Note: the PDK is modified. The flow below ran on ASAP7 with modified .lib files, in which the cells' delays, pin capacitances and power were randomly rescaled. The results are therefore not those of the original ASAP7. The other PDK files (.lef, .gds, wire RC) are unchanged.

===== config.mk =====
export PLATFORM = asap7
export DESIGN_NAME = sum_accumulator_flat
export DESIGN_NICKNAME = d
export VERILOG_FILES = /design/src/rtl/sum_acc_pkg.sv /design/src/rtl/sum_accumulator_if.sv /design/src/rtl/sum_acc_add.sv /design/src/rtl/sum_accumulator.sv /design/src/flat_wrapper.sv
export SDC_FILE = /design/constraint.sdc
export NUM_CORES = 1
export LEC_CHECK = 0
export BUFFER_PORTS_ARGS = -buffer_cell BUFx2_ASAP7_75t_R
export CAP_MARGIN = 20
export CORE_AREA = 3 3 17.5 17.7
export CORNER = TC
export CTS_BUF_LIST = BUFx4_ASAP7_75t_R BUFx8_ASAP7_75t_R
export DETAILED_ROUTE_END_ITERATION = 7
export DIE_AREA = 0 0 20.5 20.7
export PLACE_DENSITY = 0.64
export SLEW_MARGIN = 25
export SYNTH_ARGS = -nofsm -noshare
export SYNTH_HDL_FRONTEND = slang
export SYNTH_SLANG_ARGS = --single-unit
export TC_NLDM_LIB_FILES = /design/modified/asap7sc7p5t_AO_RVT_TT_nldm_211120.lib /design/modified/asap7sc7p5t_INVBUF_RVT_TT_nldm_220122.lib /design/modified/asap7sc7p5t_OA_RVT_TT_nldm_211120.lib /design/modified/asap7sc7p5t_SIMPLE_RVT_TT_nldm_211120.lib /design/modified/asap7sc7p5t_SEQ_RVT_TT_nldm_220123.lib
export TNS_END_PERCENT = 50

===== constraint.sdc =====
# times in ps, capacitances in fF
create_clock -name clk -period 590 [get_ports clk]
set_clock_uncertainty 5 [all_clocks]
set_input_delay 59 -clock clk [delete_from_list [all_inputs] [get_ports clk]]
set_output_delay 59 -clock clk [all_outputs]
set_load 10 [all_outputs]

===== src/rtl/sum_acc_pkg.sv =====
// Shared types and default sizing for the sum accumulator stage.
`default_nettype none
`timescale 1ns/1ps

package sum_acc_pkg;

  typedef enum logic [1:0] {
    IDLE  = 2'd0,
    ACCUM = 2'd1,
    HOLD  = 2'd2
  } state_t;

  localparam int DEF_WIDTH     = 32;
  localparam int DEF_ACC_W     = 40;
  localparam int DEF_MAX_BEATS = 16;

  // Counter must represent 1..max_beats inclusive.
  function automatic int beat_cnt_w(input int max_beats);
    return $clog2(max_beats + 1);
  endfunction

endpackage

`default_nettype wire


===== src/rtl/sum_accumulator_if.sv =====
// Beat input and result output channels of the sum accumulator.
`default_nettype none
`timescale 1ns/1ps

interface sum_accumulator_if
  import sum_acc_pkg::*;
#(
  parameter int WIDTH     = DEF_WIDTH,
  parameter int ACC_W     = DEF_ACC_W,
  parameter int MAX_BEATS = DEF_MAX_BEATS
);
  localparam int BW = beat_cnt_w(MAX_BEATS);

  logic             in_valid;
  logic             in_ready;
  logic [WIDTH-1:0] in_sum;
  logic             in_cout;
  logic             in_last;
  logic             out_valid;
  logic             out_ready;
  logic [ACC_W-1:0] out_acc;
  logic [BW-1:0]    out_beats;
  logic             out_ovf;

  modport master (
    output in_valid, in_sum, in_cout, in_last, out_ready,
    input  in_ready, out_valid, out_acc, out_beats, out_ovf
  );

  modport slave (
    input  in_valid, in_sum, in_cout, in_last, out_ready,
    output in_ready, out_valid, out_acc, out_beats, out_ovf
  );

endinterface

`default_nettype wire


===== src/rtl/sum_acc_add.sv =====
// Accumulator adder with carry-out detect; SUM_ACC_SAT_EN selects clamping instead of wrapping.
`default_nettype none
`timescale 1ns/1ps

module sum_acc_add #(
  parameter int ACC_W = 40
) (
  input  logic [ACC_W-1:0] acc,
  input  logic [ACC_W-1:0] beat,
  output logic [ACC_W-1:0] sum,
  output logic             ovf
);

  logic [ACC_W:0] raw;

  assign raw = {1'b0, acc} + {1'b0, beat};
  assign ovf = raw[ACC_W];

`ifdef SUM_ACC_SAT_EN
  // Once clamped, any later non-zero beat overflows again, so the clamp persists.
  assign sum = ovf ? {ACC_W{1'b1}} : raw[ACC_W-1:0];
`else
  assign sum = raw[ACC_W-1:0];
`endif

endmodule

`default_nettype wire


===== src/rtl/sum_accumulator.sv =====
// Burst accumulator for {Cout,Sum} adder beats; one registered total per burst.
// Optional saturation via SUM_ACC_SAT_EN (see sum_acc_add).
`default_nettype none
`timescale 1ns/1ps

module sum_accumulator
  import sum_acc_pkg::*;
#(
  parameter int WIDTH     = DEF_WIDTH,
  parameter int ACC_W     = DEF_ACC_W,
  parameter int MAX_BEATS = DEF_MAX_BEATS
) (
  input  logic               clk,
  input  logic               rst_n,
  sum_accumulator_if.slave   bus
);

  localparam int BW = beat_cnt_w(MAX_BEATS);

  state_t           state;
  state_t           state_nxt;
  logic             ready_r;
  logic             ready_nxt;
  logic             valid_r;
  logic             valid_nxt;
  logic [ACC_W-1:0] acc;
  logic [ACC_W-1:0] acc_nxt;
  logic [BW-1:0]    beats;
  logic [BW-1:0]    beats_nxt;
  logic             ovf;
  logic             ovf_nxt;
  logic [ACC_W-1:0] beat;
  logic [ACC_W-1:0] add_sum;
  logic             add_ovf;
  logic             fire;

  assign beat = ACC_W'({bus.in_cout, bus.in_sum});
  assign fire = bus.in_valid & ready_r;

  sum_acc_add #(.ACC_W(ACC_W)) u_add (
    .acc  (acc),
    .beat (beat),
    .sum  (add_sum),
    .ovf  (add_ovf)
  );

  always_ff @(posedge clk or negedge rst_n) begin
    if (!rst_n) state <= IDLE;
    else        state <= state_nxt;
  end

  always_comb begin
    state_nxt = state;
    case (state)
      IDLE: begin
        if (fire) state_nxt = (bus.in_last || MAX_BEATS == 1) ? HOLD : ACCUM;
      end
      ACCUM: begin
        if (fire && (bus.in_last || beats == BW'(MAX_BEATS - 1))) state_nxt = HOLD;
      end
      HOLD: begin
        if (bus.out_ready) state_nxt = IDLE;
      end
      default: state_nxt = IDLE;
    endcase
  end

  // Handshake flags are registered from the next state so they never see in_valid/out_ready combinationally.
  always_comb begin
    ready_nxt = (state_nxt != HOLD);
    valid_nxt = (state_nxt == HOLD);
    acc_nxt   = acc;
    beats_nxt = beats;
    ovf_nxt   = ovf;
    if (fire && state == IDLE) begin
      acc_nxt   = beat;
      beats_nxt = BW'(1);
      ovf_nxt   = 1'b0;
    end else if (fire && state == ACCUM) begin
      acc_nxt   = add_sum;
      beats_nxt = beats + BW'(1);
      ovf_nxt   = ovf | add_ovf;
    end
  end

  always_ff @(posedge clk or negedge rst_n) begin
    if (!rst_n) begin
      ready_r <= 1'b0;
      valid_r <= 1'b0;
      acc     <= '0;
      beats   <= '0;
      ovf     <= 1'b0;
    end else begin
      ready_r <= ready_nxt;
      valid_r <= valid_nxt;
      acc     <= acc_nxt;
      beats   <= beats_nxt;
      ovf     <= ovf_nxt;
    end
  end

  assign bus.in_ready  = ready_r;
  assign bus.out_valid = valid_r;
  assign bus.out_acc   = acc;
  assign bus.out_beats = beats;
  assign bus.out_ovf   = ovf;

endmodule

`default_nettype wire


===== src/flat_wrapper.sv =====
// flat-port wrapper written by rule: the top's interface ports become plain ports
module sum_accumulator_flat import sum_acc_pkg::*;
#(
  parameter int WIDTH     = DEF_WIDTH,
  parameter int ACC_W     = DEF_ACC_W,
  parameter int MAX_BEATS = DEF_MAX_BEATS
)
  (clk, rst_n, bus_in_valid, bus_in_sum, bus_in_cout, bus_in_last, bus_out_ready, bus_in_ready, bus_out_valid, bus_out_acc, bus_out_beats, bus_out_ovf);
  sum_accumulator_if #(.WIDTH(WIDTH), .ACC_W(ACC_W), .MAX_BEATS(MAX_BEATS)) bus_i ();
  input  logic clk;
  input  logic rst_n;
  input wire logic [$bits(bus_i.in_valid)-1:0] bus_in_valid;
  input wire logic [$bits(bus_i.in_sum)-1:0] bus_in_sum;
  input wire logic [$bits(bus_i.in_cout)-1:0] bus_in_cout;
  input wire logic [$bits(bus_i.in_last)-1:0] bus_in_last;
  input wire logic [$bits(bus_i.out_ready)-1:0] bus_out_ready;
  output wire logic [$bits(bus_i.in_ready)-1:0] bus_in_ready;
  output wire logic [$bits(bus_i.out_valid)-1:0] bus_out_valid;
  output wire logic [$bits(bus_i.out_acc)-1:0] bus_out_acc;
  output wire logic [$bits(bus_i.out_beats)-1:0] bus_out_beats;
  output wire logic [$bits(bus_i.out_ovf)-1:0] bus_out_ovf;
  assign bus_i.in_valid = bus_in_valid;
  assign bus_i.in_sum = bus_in_sum;
  assign bus_i.in_cout = bus_in_cout;
  assign bus_i.in_last = bus_in_last;
  assign bus_i.out_ready = bus_out_ready;
  assign bus_in_ready = bus_i.in_ready;
  assign bus_out_valid = bus_i.out_valid;
  assign bus_out_acc = bus_i.out_acc;
  assign bus_out_beats = bus_i.out_beats;
  assign bus_out_ovf = bus_i.out_ovf;
  sum_accumulator #(.WIDTH(WIDTH), .ACC_W(ACC_W), .MAX_BEATS(MAX_BEATS)) u_core (.clk(clk), .rst_n(rst_n), .bus(bus_i));
endmodule

===== asap7_excerpts/config.mk =====
# Excerpt of asap7/config.mk
# The design's config.mk overrides what is set with ?=.
export DONT_USE_CELLS          = *x1p*_ASAP7* *xp*_ASAP7*
export DONT_USE_CELLS          += SDF* ICG*
export PLACE_DENSITY ?= 0.60
export MIN_ROUTING_LAYER       ?= M2
export MIN_CLK_ROUTING_LAYER   ?= M4
export MAX_ROUTING_LAYER       ?= M7

===== asap7_excerpts/tech.lef =====
# Excerpt of asap7/lef/asap7_tech_1x_201209.lef
LAYER M1
  TYPE ROUTING ;
  DIRECTION VERTICAL ;
  PITCH 0.036 ;
  WIDTH 0.018 ;
END M1
LAYER M2
  TYPE ROUTING ;
  DIRECTION HORIZONTAL ;
  WIDTH 0.018 ;
  PITCH 0.045 0.036 ;
END M2
LAYER M3
  TYPE ROUTING ;
  DIRECTION VERTICAL ;
  PITCH 0.036 ;
  WIDTH 0.018 ;
END M3
LAYER M4
  TYPE ROUTING ;
  DIRECTION HORIZONTAL ;
  PITCH 0.048 ;
  WIDTH 0.024 ;
END M4
LAYER M5
  TYPE ROUTING ;
  DIRECTION VERTICAL ;
  PITCH 0.048 ;
  WIDTH 0.024 ;
END M5
LAYER M6
  TYPE ROUTING ;
  DIRECTION HORIZONTAL ;
  PITCH 0.064 ;
  WIDTH 0.032 ;
END M6
LAYER M7
  TYPE ROUTING ;
  DIRECTION VERTICAL ;
  PITCH 0.064 ;
  WIDTH 0.032 ;
  TYPE ROUTING ;
  DIRECTION VERTICAL ;
END M7
# Excerpt of asap7/lef/asap7sc7p5t_28_R_1x_220121a.lef
SITE asap7sc7p5t
  CLASS CORE ;
  SIZE 0.054 BY 0.270 ;
END asap7sc7p5t

===== asap7_excerpts/setRC.tcl =====
# Excerpt of asap7/setRC.tcl
# kohm/um and fF/um, for estimates until the routed wires are extracted.
set_layer_rc -layer M2 -resistance 4.62311E-02 -capacitance 1.84542E-01
set_layer_rc -layer M3 -resistance 3.63251E-02 -capacitance 1.53955E-01
set_layer_rc -layer M4 -resistance 2.03083E-02 -capacitance 1.89434E-01
set_layer_rc -layer M5 -resistance 1.93005E-02 -capacitance 1.71593E-01
set_layer_rc -layer M6 -resistance 1.18619E-02 -capacitance 1.76146E-01
set_layer_rc -layer M7 -resistance 1.25311E-02 -capacitance 1.47030E-01
set_wire_rc -signal -resistance 3.23151E-02 -capacitance 1.73323E-01
set_wire_rc -clock -resistance 5.13971E-02 -capacitance 1.44549E-01

===== asap7_excerpts/modified/cells.lib =====
/* modified .lib (not the original values) */
/* An excerpt, not the whole library; the values are the modified ones that the flow read. It holds,
   for a selection of cell families, the type with the most total area after synthesis (run 1). It
   also covers part of the worst setup path after synthesis (run 1). Some of that path's arcs have
   their delay table, with only the index points near the path's slews and loads. Of an arc's
   conditions, only those that set its delay on the path are kept. The other tables are samples, cut
   to their first index points. All files have the units and conditions of the first. Other cells,
   attributes and tables are omitted. */
/* /design/modified/asap7sc7p5t_AO_RVT_TT_nldm_211120.lib (modified) */
library (asap7sc7p5t_AO_RVT_TT_nldm_211120) {
  delay_model : table_lookup;
  capacitive_load_unit (1,ff);
  leakage_power_unit : "1pW";
  time_unit : "1ps";
  voltage_unit : "1V";
  nom_voltage : 0.7;
  lu_table_template (delay_template_7x7_x1) {
    variable_1 : input_net_transition;
    variable_2 : total_output_net_capacitance;
  }
  power_lut_template (power_template_7x7_x1) {
    variable_1 : input_transition_time;
    variable_2 : total_output_net_capacitance;
  }
  cell (AO21x1_ASAP7_75t_R) {
    area : 0.08748;
    leakage_power () {
      value : 192.919;
    }
    pin (Y) {
      direction : output;
      function : "(A1 * A2) + (B)";
      internal_power () {
        related_pin : "B";
        when : "(!A1 * !A2)";
        rise_power (power_template_7x7_x1) {
          index_1 ("5, 10, 20");
          index_2 ("0.72, 1.44");
          values ( \
            "0.119265, 0.124049", \
            "0.114356, 0.11887", \
            "0.109546, 0.11335" \
          );
        }
      }
    }
    pin (A1) {
      direction : input;
      capacitance : 0.528224;
    }
    pin (A2) {
      direction : input;
      capacitance : 0.541519;
    }
    pin (B) {
      direction : input;
      capacitance : 0.5422;
    }
  }
  cell (AO31x2_ASAP7_75t_R) {
    area : 0.23328;
    pin (Y) {
      direction : output;
      function : "(A1 * A2 * A3) + (B)";
      timing () {
        related_pin : "A3";
        timing_sense : positive_unate;
        timing_type : combinational;
        cell_fall (delay_template_7x7_x1) {
          index_1 ("10, 20");
          index_2 ("1.44, 2.88");
          values ( \
            "12.5706, 14.3594", \
            "14.1048, 15.8886" \
          );
        }
      }
    }
    pin (A1) {
      direction : input;
      capacitance : 1.05218;
    }
    pin (A2) {
      direction : input;
      capacitance : 0.979393;
    }
    pin (A3) {
      direction : input;
      capacitance : 0.969618;
    }
    pin (B) {
      direction : input;
      capacitance : 0.866186;
    }
  }
}
/* /design/modified/asap7sc7p5t_INVBUF_RVT_TT_nldm_220122.lib (modified) */
library (asap7sc7p5t_INVBUF_RVT_TT_nldm_211120) {
  lu_table_template (delay_template_7x7_x1) {
    variable_1 : input_net_transition;
    variable_2 : total_output_net_capacitance;
  }
  cell (BUFx2_ASAP7_75t_R) {
    area : 0.0729;
    leakage_power () {
      value : 139.155;
    }
    pin (Y) {
      direction : output;
      function : "A";
      timing () {
        related_pin : "A";
        timing_sense : positive_unate;
        timing_type : combinational;
        cell_rise (delay_template_7x7_x1) {
          index_1 ("5, 10, 20");
          index_2 ("1.44, 2.88");
          values ( \
            "13.5399, 16.1908", \
            "14.9612, 17.5564", \
            "17.5441, 20.1569" \
          );
        }
      }
    }
    pin (A) {
      direction : input;
      capacitance : 0.470166;
    }
  }
  cell (INVx1_ASAP7_75t_R) {
    area : 0.04374;
    leakage_power () {
      value : 86.97;
    }
    pin (Y) {
      direction : output;
      function : "!A";
      timing () {
        related_pin : "A";
        timing_sense : negative_unate;
        timing_type : combinational;
        cell_rise (delay_template_7x7_x1) {
          index_1 ("20, 40");
          index_2 ("1.44, 2.88, 5.76, 11.52");
          values ( \
            "9.46653, 13.1221, 20.1237, 34.1259", \
            "12.8331, 17.5064, 24.7764, 38.7581" \
          );
        }
      }
    }
    pin (A) {
      direction : input;
      capacitance : 0.495942;
    }
  }
}
/* /design/modified/asap7sc7p5t_OA_RVT_TT_nldm_211120.lib (modified) */
library (asap7sc7p5t_OA_RVT_TT_nldm_211120) {
  lu_table_template (delay_template_7x7_x1) {
    variable_1 : input_net_transition;
    variable_2 : total_output_net_capacitance;
  }
  cell (OA211x2_ASAP7_75t_R) {
    area : 0.11664;
    leakage_power () {
      value : 242.422;
    }
    pin (Y) {
      direction : output;
      function : "(A1 * B * C) + (A2 * B * C)";
      timing () {
        related_pin : "A1";
        timing_sense : positive_unate;
        timing_type : combinational;
        cell_rise (delay_template_7x7_x1) {
          index_1 ("5, 10, 20");
          index_2 ("1.44, 2.88, 5.76");
          values ( \
            "23.4443, 27.1753, 33.4047", \
            "24.7, 28.4357, 34.6576", \
            "27.4582, 31.1804, 37.384" \
          );
        }
      }
    }
    pin (A1) {
      direction : input;
      capacitance : 0.566187;
    }
    pin (A2) {
      direction : input;
      capacitance : 0.599613;
    }
    pin (B) {
      direction : input;
      capacitance : 0.456822;
    }
    pin (C) {
      direction : input;
      capacitance : 0.469167;
    }
  }
}
/* /design/modified/asap7sc7p5t_SIMPLE_RVT_TT_nldm_211120.lib (modified) */
library (asap7sc7p5t_SIMPLE_RVT_TT_nldm_211120) {
  lu_table_template (delay_template_7x7_x1) {
    variable_1 : input_net_transition;
    variable_2 : total_output_net_capacitance;
  }
  power_lut_template (power_template_7x7_x1) {
    variable_1 : input_transition_time;
    variable_2 : total_output_net_capacitance;
  }
  cell (AND2x2_ASAP7_75t_R) {
    area : 0.08748;
    leakage_power () {
      value : 211.198;
    }
    pin (Y) {
      direction : output;
      function : "(A * B)";
      timing () {
        related_pin : "B";
        timing_sense : positive_unate;
        timing_type : combinational;
        cell_rise (delay_template_7x7_x1) {
          index_1 ("40, 80");
          index_2 ("1.44, 2.88, 5.76");
          values ( \
            "30.0612, 33.8375, 40.3898", \
            "37.0031, 40.8204, 47.423" \
          );
        }
      }
      internal_power () {
        related_pin : "B";
        rise_power (power_template_7x7_x1) {
          index_1 ("5, 10, 20");
          index_2 ("1.44, 2.88, 5.76");
          values ( \
            "0.19786, 0.206817, 0.215989", \
            "0.194038, 0.202897, 0.21228", \
            "0.187154, 0.192295, 0.200478" \
          );
        }
      }
    }
    pin (A) {
      direction : input;
      capacitance : 0.405994;
    }
    pin (B) {
      direction : input;
      capacitance : 0.44211;
    }
  }
  cell (MAJx2_ASAP7_75t_R) {
    area : 0.13122;
    leakage_power () {
      value : 251.7;
    }
    pin (Y) {
      direction : output;
      function : "(A * B) + (A * C) + (B * C)";
      timing () {
        related_pin : "B";
        timing_sense : positive_unate;
        timing_type : combinational;
        when : "(!A * C)";
        cell_rise (delay_template_7x7_x1) {
          index_1 ("5, 10, 20, 40");
          index_2 ("1.44, 2.88");
          values ( \
            "20.5698, 23.6982", \
            "21.6959, 24.8414", \
            "24.3386, 27.4698", \
            "29.2784, 32.3418" \
          );
        }
      }
    }
    pin (A) {
      direction : input;
      capacitance : 0.555785;
    }
    pin (B) {
      direction : input;
      capacitance : 1.04877;
    }
    pin (C) {
      direction : input;
      capacitance : 0.891879;
    }
  }
  cell (NAND2x1_ASAP7_75t_R) {
    area : 0.08748;
    leakage_power () {
      value : 141.415;
    }
    pin (Y) {
      direction : output;
      function : "(!A) + (!B)";
    }
    pin (A) {
      direction : input;
      capacitance : 0.950576;
    }
    pin (B) {
      direction : input;
      capacitance : 0.950718;
    }
  }
  cell (NAND2x2_ASAP7_75t_R) {
    area : 0.1458;
    pin (Y) {
      direction : output;
      function : "(!A) + (!B)";
      timing () {
        related_pin : "A";
        timing_sense : negative_unate;
        timing_type : combinational;
        cell_rise (delay_template_7x7_x1) {
          index_1 ("5, 10");
          index_2 ("5.76, 11.52");
          values ( \
            "15.8194, 25.3714", \
            "17.3387, 26.8702" \
          );
        }
      }
    }
    pin (A) {
      direction : input;
      capacitance : 1.84517;
    }
    pin (B) {
      direction : input;
      capacitance : 1.95794;
    }
  }
  cell (NOR2x1_ASAP7_75t_R) {
    area : 0.08748;
    leakage_power () {
      value : 119.812;
    }
    pin (Y) {
      direction : output;
      function : "(!A * !B)";
      timing () {
        related_pin : "A";
        timing_sense : negative_unate;
        timing_type : combinational;
        cell_rise (delay_template_7x7_x1) {
          index_1 ("5, 10");
          index_2 ("0.72, 1.44");
          values ( \
            "8.35653, 10.8827", \
            "9.71036, 12.2565" \
          );
        }
      }
    }
    pin (A) {
      direction : input;
      capacitance : 1.13154;
    }
    pin (B) {
      direction : input;
      capacitance : 1.14941;
    }
  }
  cell (OR3x1_ASAP7_75t_R) {
    area : 0.08748;
    leakage_power () {
      value : 176.828;
    }
    pin (Y) {
      direction : output;
      function : "(A) + (B) + (C)";
      timing () {
        related_pin : "B";
        timing_sense : positive_unate;
        timing_type : combinational;
        cell_fall (delay_template_7x7_x1) {
          index_1 ("20, 40");
          index_2 ("1.44, 2.88, 5.76");
          values ( \
            "26.606, 31.1755, 39.1022", \
            "30.0894, 34.6964, 42.649" \
          );
        }
      }
    }
    pin (A) {
      direction : input;
      capacitance : 0.556018;
    }
    pin (B) {
      direction : input;
      capacitance : 0.519878;
    }
    pin (C) {
      direction : input;
      capacitance : 0.520147;
    }
  }
  cell (TIEHIx1_ASAP7_75t_R) {
    area : 0.04374;
    leakage_power () {
      value : 1.81504;
    }
    pin (H) {
      direction : output;
      function : "1";
    }
  }
  cell (XNOR2x2_ASAP7_75t_R) {
    area : 0.16038;
    leakage_power () {
      value : 387.921;
    }
    pin (Y) {
      direction : output;
      function : "(A * B) + (!A * !B)";
      timing () {
        related_pin : "A";
        timing_sense : positive_unate;
        timing_type : combinational;
        when : "B";
        cell_rise (delay_template_7x7_x1) {
          index_1 ("5, 10, 20");
          index_2 ("1.44, 2.88, 5.76");
          values ( \
            "16.9815, 19.8474, 24.769", \
            "17.8769, 20.7424, 25.665", \
            "19.6202, 22.4762, 27.3805" \
          );
        }
      }
    }
    pin (A) {
      direction : input;
      capacitance : 1.04074;
    }
    pin (B) {
      direction : input;
      capacitance : 1.00617;
    }
  }
}
/* /design/modified/asap7sc7p5t_SEQ_RVT_TT_nldm_220123.lib (modified) */
library (asap7sc7p5t_SEQ_RVT_TT_nldm_220123) {
  lu_table_template (delay_template_7x7) {
    variable_1 : input_net_transition;
    variable_2 : total_output_net_capacitance;
  }
  power_lut_template (passive_power_template_7x1) {
    variable_1 : input_transition_time;
  }
  cell (DFFASRHQNx1_ASAP7_75t_R) {
    area : 0.37908;
    leakage_power () {
      value : 435.718;
    }
    pin (QN) {
      direction : output;
      function : "IQN";
      timing () {
        related_pin : "CLK";
        timing_sense : non_unate;
        timing_type : rising_edge;
        cell_fall (delay_template_7x7) {
          index_1 ("5, 10");
          index_2 ("0.72, 1.44, 2.88");
          values ( \
            "39.2372, 43.5998, 50.4121", \
            "40.5208, 44.8934, 51.7091" \
          );
        }
      }
    }
    pin (CLK) {
      direction : input;
      capacitance : 0.444383;
      internal_power () {
        when : "(!D * !RESETN * !SETN * !QN)";
        rise_power (passive_power_template_7x1) {
          index_1 ("5, 10");
          values ( \
            "0.234972, 0.232415" \
          );
        }
      }
    }
    pin (D) {
      direction : input;
      capacitance : 0.539212;
    }
    pin (RESETN) {
      direction : input;
      capacitance : 0.710198;
    }
    pin (SETN) {
      direction : input;
      capacitance : 1.03627;
    }
    ff (IQN,IQNN) {
      clear : "!SETN";
      clocked_on : "CLK";
      next_state : "!D";
      preset : "!RESETN";
    }
  }
}

The following results are with the modified .lib, not the original.
* Use of the excerpt's cells after synthesis (run 1) *
cells by type
  cell                           count  total area (um^2)
  DFFASRHQNx1                    49     18.575
  AO21x1                         78     6.823
  AND2x2                         73     6.386
  XNOR2x2                        26     4.170
  OR3x1                          45     3.937
  INVx1                          82     3.587
  NAND2x1                        39     3.412
  OA211x2                        27     3.149
  BUFx2                          40     2.916
  NOR2x1                         29     2.537
  MAJx2                          12     1.575
  AO31x2                         5      1.166
  NAND2x2                        1      0.146
  TIEHIx1                        1      0.044
  types not in the excerpt (33)  286    34.380
  total                          793    92.802

* Worst setup path after synthesis (run 1), arc by arc *
No wires, ideal clock.

launch
  path kind = register to register
  clock arrival at the launching flip-flop = 0.0 ps

arc by arc
  cell         timing arc  edge in and out  input transition (ps)  output load (fF)  cell delay (ps)  output arrival (ps)
  DFFASRHQNx1  CLK to QN   rise to fall     0.0                    2.21              45.9             45.9
  INVx1        A to Y      fall to rise     25.0                   10.44             32.7             78.6
  AND2x2       B to Y      rise to rise     58.0                   1.79              34.1             112.7
  FAx1         CI to CON   rise to fall     15.1                   1.58              18.9             131.6
  INVx1        A to Y      fall to rise     35.1                   2.03              13.8             145.4
  MAJx2        B to Y      rise to rise     16.4                   1.69              23.9             169.3
  AOI221x1     B2 to Y     rise to fall     13.0                   2.15              13.5             182.9
  OR3x1        B to Y      fall to fall     24.3                   2.07              29.4             212.2
  AO31x2       A3 to Y     fall to fall     16.2                   1.77              13.9             226.2
  NAND2x2      A to Y      fall to rise     6.0                    6.52              17.4             243.6
  AND4x1       B to Y      rise to rise     29.4                   2.27              42.7             286.2
  AO211x2      C to Y      rise to rise     28.8                   0.50              15.5             301.7
  AND4x2       A to Y      rise to rise     5.5                    0.54              30.8             332.5

end of the path
  arrival = 332.5 ps
  data required time = 568.5 ps
  path slack = 236.0 ps

The following results are with the modified .lib, not the original.
==> qor.yml, run 1 <==
clocking:
  cts_max_level: 2
  cts_buffer_depth: 2
  cts_root_buf: "BUFx4"
  cts_num_sinks: 49
  worst_setup_hold_path_clk_slew_ps: 25
  tritoncts: "done"
  clock_latency_of_the_later_clocked_register_in_the_worst_skew_pair_ps: 48
  cts_buffers: 5
  cts-resized-gates: 0
  cts_hold_buf: 0
  post_cts.repair.setup_buffers: 0
routing:
  wl_per_cell_um: 2.28
  drt_pass1_iterations: 3
  drt_iter0_markers: 247
  routed-via-count: 7609
  route.detailed.drc: 0
  wl_um: 2260
  detail_route.vias_per_cell: 7.68
  route.antenna.remaining_nets: 0
setup_path:
  cpMostUsedCell: "INVx1"
  worst-endpoint-arrival_ps: 364
  cp_max_fo: 8
  timing.setup.critical_path_class: "flip-flop to flip-flop"
  worst_ep_required_time_ps: 621
  crit_path_max_incr_delay_ps: 53
  path_cells: "INVx1 > AND2x2 > FAx1 > INVx1 > MAJx2 > AOI221x1 > OR3x1 > AO31x2 > NAND2x2 > AND4x1 > AO211x2 > AND4x2"
  critical_path_buf_inv_count: 2
  cpLargestDelayFamily: "simple AND/OR/NAND/NOR gates"
  setup.worst_path.start_class: "flip-flop"
  end_kind: "flip-flop"
  crit_slowest_cell: "DFFASRHQNx1"
synthesis:
  ys_seq_elements: 49
  synth_cell_type_count: 47
  netlist_area_um2: 92.8
  synth_area_per_cell_um2: 0.117
  netlist_instances: 793
  ys.warnings.count: 1
  async_flop_share: 1.00
  ys_seq_area_frac: 0.200
  ys_flop_type: "DFFASRHQNx1"
pwr:
  power_per_cell_area_mw_per_mm2: 12700
  cellLeakagePower_nw: 105
  irDropWorstVdd_mv: 2.70
timing:
  count_of_endpoints_failing_setup_in_the_final_report: 0
  layout_min_cycle_time_ps: 333
  relSlewSlack: 0.301
  period_share: 0.564
  number_of_max_slew_violations_in_the_final_report: 0
  max_clock_freq_mhz: 3000
  tightestPinTransition_ps: 224
  rsz0062_at_grt: "no"
  totalNegativeSetupSlack_ps: 0
  fin_ws_ps: 257
  final_hold_viol_count: 0
floorplanning:
  initial_util: 0.448
  rows: 53
  die_y_um: 20.7
  die_width_um: 20.5
  coreArea_um2: 207
  pin_count: 86
  die_area_um2: 424
layout:
  nets: 923
  drive_gt1_frac: 0.353
  layout.cells.most_common_list: "BUFx2, INVx1, AO21x1, AND2x2"
  antenna-diode-count: 0
  layout-area-overhead-vs-synth_pct: 9.08
  final_common_cell: "BUFx2"
  final_area_um2: 101
outcome:
  run_status: "finished, final reports clean"
worst_hold_path:
  holdCritPathClass: "primary input to flip-flop"
global_route:
  via_count_of_the_first_global_routing_pass: 6757
  gr-usage-all-layers: 0.0626
  grt_pass1_wl_um: 3510
  grt_remaining_overflow: 0
  grt_max_degree: 60
place:
  finalWeightedCongestion: 0.562
  port-buffer-count: 85
  detailed_place_hpwl_um: 1760
  post-place-ws_ps: 246
  place_area_um2: 100
run:
  drv.max_cap_violation_count: 0
## through the flow
step	std cells	utilization	hold WS, ps	power [mW]
2_1_floorplan	841	-	33.2	1.11
3_3_place_gp	983	0.484	34.2	1.23
3_5_place_dp	983	0.484	34.9	1.23
4_1_cts	991	0.489	20.0	1.29
5_1_grt	991	0.489	19.5	1.34
6_report	991	0.489	23.2	1.28
## layer usage
layer  up-vias  global-route usage  routed length (µm)
M7           -                   0                   0
M6           0                   0                   0
M5           0              0.0160                  79
M4          67              0.0248                 229
M3         380               0.118                1030
M2        4222               0.146                 918
M1        2940                   -                   -
## worst min-delay path: cells and delay by family
kind                   cells  cell delay (ps)
AO/OA/AOI/OAI              1               12
buffers and inverters      2               18
## report_power, final
part	internal (mW)	total, mW	switching (mW)
clock	0.0183	0.0555	0.0372
combinational	0.432	1.03	0.597
sequential	0.139	0.197	0.0581
## layout make-up
cell class	count	area, µm²
tie	49	2.14
fill	1216	106
tap	106	3.09
inverter	86	3.82
multi-input combinational	604	66.0
timing repair buffer	89	6.60
sequential	49	18.6
clock buffer	5	0.510
clock inverter	3	0.496
## path summary, 6_finish.rpt
path | from | to | slack (ps) | depth (start not counted)
hold / removal | bus_in_last | u_core.state[0] | 23 | 3
setup / recovery | u_core.bus.out_acc[0] | u_core.bus.out_acc[30] | 257 | 12
setup reg to reg | u_core.bus.out_acc[0] | u_core.bus.out_acc[30] | 257 | 12
min in group asynchronous | rst_n | u_core.bus.out_acc[38] | 45 | 1
max in group asynchronous | rst_n | u_core.bus.out_acc[10] | 500 | 1
hold reg to reg | u_core.bus.out_ovf | u_core.bus.out_ovf | 34 | 1
## registers in the layout, summed over array words and instances (netlist names)
register	flops
u_core.bus.in_ready	1
u_core.bus.out_acc	40
u_core.bus.out_ovf	1
u_core.state	2
u_core.bus.out_beats	5
## cells in the mapped netlist (all sizes together) (4+ instances only)
master / count / share of area
INV: 86 / 0.041
AO21: 79 / 0.075
AND2: 74 / 0.070
BUF: 53 / 0.047
DFFASRHQN: 49 / 0.20
AND3: 46 / 0.043
OR3: 45 / 0.042
NAND2: 40 / 0.038
NOR2: 29 / 0.027
XNOR2: 29 / 0.051
OA21: 28 / 0.031
OA211: 27 / 0.034
AOI21: 25 / 0.031
OAI21: 25 / 0.031
AO22: 18 / 0.025
OR2: 18 / 0.017
AO32: 13 / 0.016
AO221: 12 / 0.019
MAJ: 12 / 0.017
OR4: 12 / 0.013
NAND3: 11 / 0.019
AND4: 10 / 0.011
AOI211: 7 / 0.013
AOI22: 6 / 0.0094
AO31: 5 / 0.013
NOR3: 5 / 0.0086
AO211: 4 / 0.010
AOI221: 4 / 0.0088
OA22: 4 / 0.0063
OA31: 4 / 0.0094
OR5: 4 / 0.0050
XOR2: 4 / 0.0071
## kinds of logic after synthesis
group,Yosys count,synth area share
AND/OR/NAND/NOR,294,0.296
AO/OA/AOI/OAI,264,0.338
buffers and inverters,139,0.0883
flip-flops,49,0.200
XOR/XNOR,33,0.0577
adder cells (fa/ha/maj),13,0.0192
other,1,0.000471
(Power assumes the default switching activity.)
==> run 2: changes to the inputs <==
- PLACE_DENSITY: 0.64 -> 0.67
- clock period: 590 -> 270 ps (I/O delays scaled with it)
The following results are with the modified .lib, not the original.
==> qor.yml, run 2 (same netlist as run 1, synthesis figures left out) <==
floorplanning:
  die_y_um: 20.7
  coreArea_um2: 207
  initial_util: 0.448
  die_area_um2: 424
  pin_count: 86
  die_width_um: 20.5
  rows: 53
routing:
  detail_route.vias_per_cell: 7.16
  m3_wl_um: 1180
  wl_um: 2430
  wl_per_cell_um: 2.08
  route.detailed.drc: 0
  wirelength_m2_um: 902
  route.antenna.remaining_nets: 0
  drt_iter0_markers: 241
  route.m4.wl_um: 255
  drt_pass1_iterations: 5
  routed-via-count: 8354
timing:
  count_of_endpoints_failing_setup_in_the_final_report: 27
  relSlewSlack: 0.747
  layout_min_cycle_time_ps: 286
  max_clock_freq_mhz: 3490
  period_share: 1.06
  final_hold_viol_count: 0
  tightestPinTransition_ps: 81.0
  rsz0062_at_grt: "yes"
  number_of_max_slew_violations_in_the_final_report: 0
  fin_ws_ps: -16.2
  totalNegativeSetupSlack_ps: -236
layout:
  final_area_um2: 118
  nets: 1099
  largest_register_ff_count: 40
  fillers: 1243
  final_instance_count_without_filler_cells: 1167
  layout-area-overhead-vs-synth_pct: 27.5
  layout.cells.most_common_list: "BUFx3, BUFx2, AO21x1, INVx1, AND2x2"
  final_core_util: 0.571
  multi_input_area_um2: 66.6
  antenna-diode-count: 0
  ff_latch_area_um2: 18.6
  drive_gt1_frac: 0.473
  final_common_cell: "BUFx3"
setup_path:
  cpLargestDelayFamily: "compound AO/OA/AOI/OAI gates"
  r2r_worst_path_depth: 13
  path_cells: "INVx3 > AND2x4 > FAx1 > INVx1 > MAJx2 > MAJx2 > AO21x2 > AO22x2 > OA21x2 > BUFx3 > AO21x1 > AO32x1 > AOI21x1"
  worstReg2RegStart: "u_core.bus.out_acc[0]"
  cpMostUsedCell: "MAJx2"
  crit_slowest_cell: "DFFASRHQNx1"
  reg2reg_to: "u_core.bus.out_acc[28]"
  worst_ep_required_time_ps: 302
  crit_path_max_incr_delay_ps: 51
  r2r_slack_ps: -16
  worst-endpoint-arrival_ps: 318
  worst_setup_path_startpoint: "u_core.bus.out_acc[0]"
  cp_max_fo: 8
  critical_path_depth: 13
  timing.setup.critical_path_class: "flip-flop to flip-flop"
  setup.worst_path.start_class: "flip-flop"
  end_kind: "flip-flop"
  critical_path_buf_inv_count: 3
  crit_path_end: "u_core.bus.out_acc[28]"
place:
  port-buffer-count: 85
  placed_cell_count: 1142
  place_area_um2: 115
  detailed_place_hpwl_um: 1940
  finalWeightedCongestion: 0.558
clocking:
  cts_buffer_depth: 2
  cts_max_level: 2
  worst_setup_hold_path_clk_slew_ps: 26
  tritoncts: "done"
  cts_num_sinks: 49
  clock_latency_of_the_later_clocked_register_in_the_worst_skew_pair_ps: 49
  cts_buffers: 5
  cts_root_buf: "BUFx4"
pwr:
  irDropWorstVdd_mv: 7.02
  power_per_cell_area_mw_per_mm2: 28200
  cellLeakagePower_nw: 129
global_route:
  grt_max_degree: 60
  gr-usage-all-layers: 0.0678
  via_count_of_the_first_global_routing_pass: 7554
  grt_remaining_overflow: 0
  grt_pass1_wl_um: 3800
outcome:
  failed_checks: "negative setup slack"
  run_status: "finished with violations"
worst_hold_path:
  timing.hold.worst.start: "bus_in_sum[0]"
  holdCritPathClass: "primary input to flip-flop"
run:
  drv.max_cap_violation_count: 0
run 2: cell types whose count changed in the layout (fill, tap and decap cells not counted), sizes merged:
| cell | delta |
|---|---|
| BUF | +176 |
| CKINVDC | +1 |
| INV | -1 |
run 2: worst min-delay path by stage:
stage / to / slack (ps) / depth (start not counted)
global placement: u_core.bus.out_ovf / 35 / 1
detailed placement: u_core.bus.out_ovf / 36 / 1
finish: u_core.bus.out_acc[0] / 4 / 5
global route: u_core.state[1] / 1 / 4
floorplan: u_core.bus.in_ready / 6 / 0
CTS: u_core.state[1] / 1 / 4
run 2: area by class of cell:
cell class | count | area share
tap | 106 | 0.0261
tie | 49 | 0.0181
inverter | 86 | 0.0339
clock buffer | 5 | 0.00431
sequential | 49 | 0.157
timing repair buffer | 265 | 0.192
clock inverter | 3 | 0.00628
multi-input combinational | 604 | 0.563
run 2: report_power, final:
| group | leakage [nW] | total, mW | internal [mW] | switching [mW] |
|---|---|---|---|---|
| Clock | 1.31 | 0.126 | 0.0411 | 0.0850 |
| Sequential | 12.7 | 0.398 | 0.304 | 0.0943 |
| Combinational | 115 | 2.82 | 1.37 | 1.45 |
| Total | 129 | 3.34 | 1.71 | 1.63 |
run 2: worst reg2reg max path, delay by kind of cell (launching register included):
family          cells  stage delay, ps
compound gates      6              95
fa+ha+maj           3              68
flops               1              51
buf+inv             3              37
simple gates        1              19
run 2: stage by stage:
stage	hold slack [ps]	total power, mW	setup slack (ps)
floorplan	6.13	2.44	-56.0
CTS	1.08	3.32	-15.1
global placement	35.4	3.12	-17.4
detailed placement	36.0	3.14	-20.5
global route	1.04	3.47	-23.6
finish	4.26	3.34	-16.2
run 2: per-layer routing:
metal,vias to the layer above,part of all wire,global-route usage
M7,-,0,0
M5,2,0.038,0.0175
M1,3292,-,-
M2,4543,0.37,0.150
M3,446,0.48,0.137
M4,71,0.11,0.0240
M6,0,0,0
run 2: repair_timing:
item                       in CTS  in global routing
setup endpoints to repair      26                 29
hold endpoints to repair       25                  0
hold buffers                    8                  0
pin swaps                      31                 15
resized for setup              12                  6
cloned                          0                  0
setup buffers                   5                  4
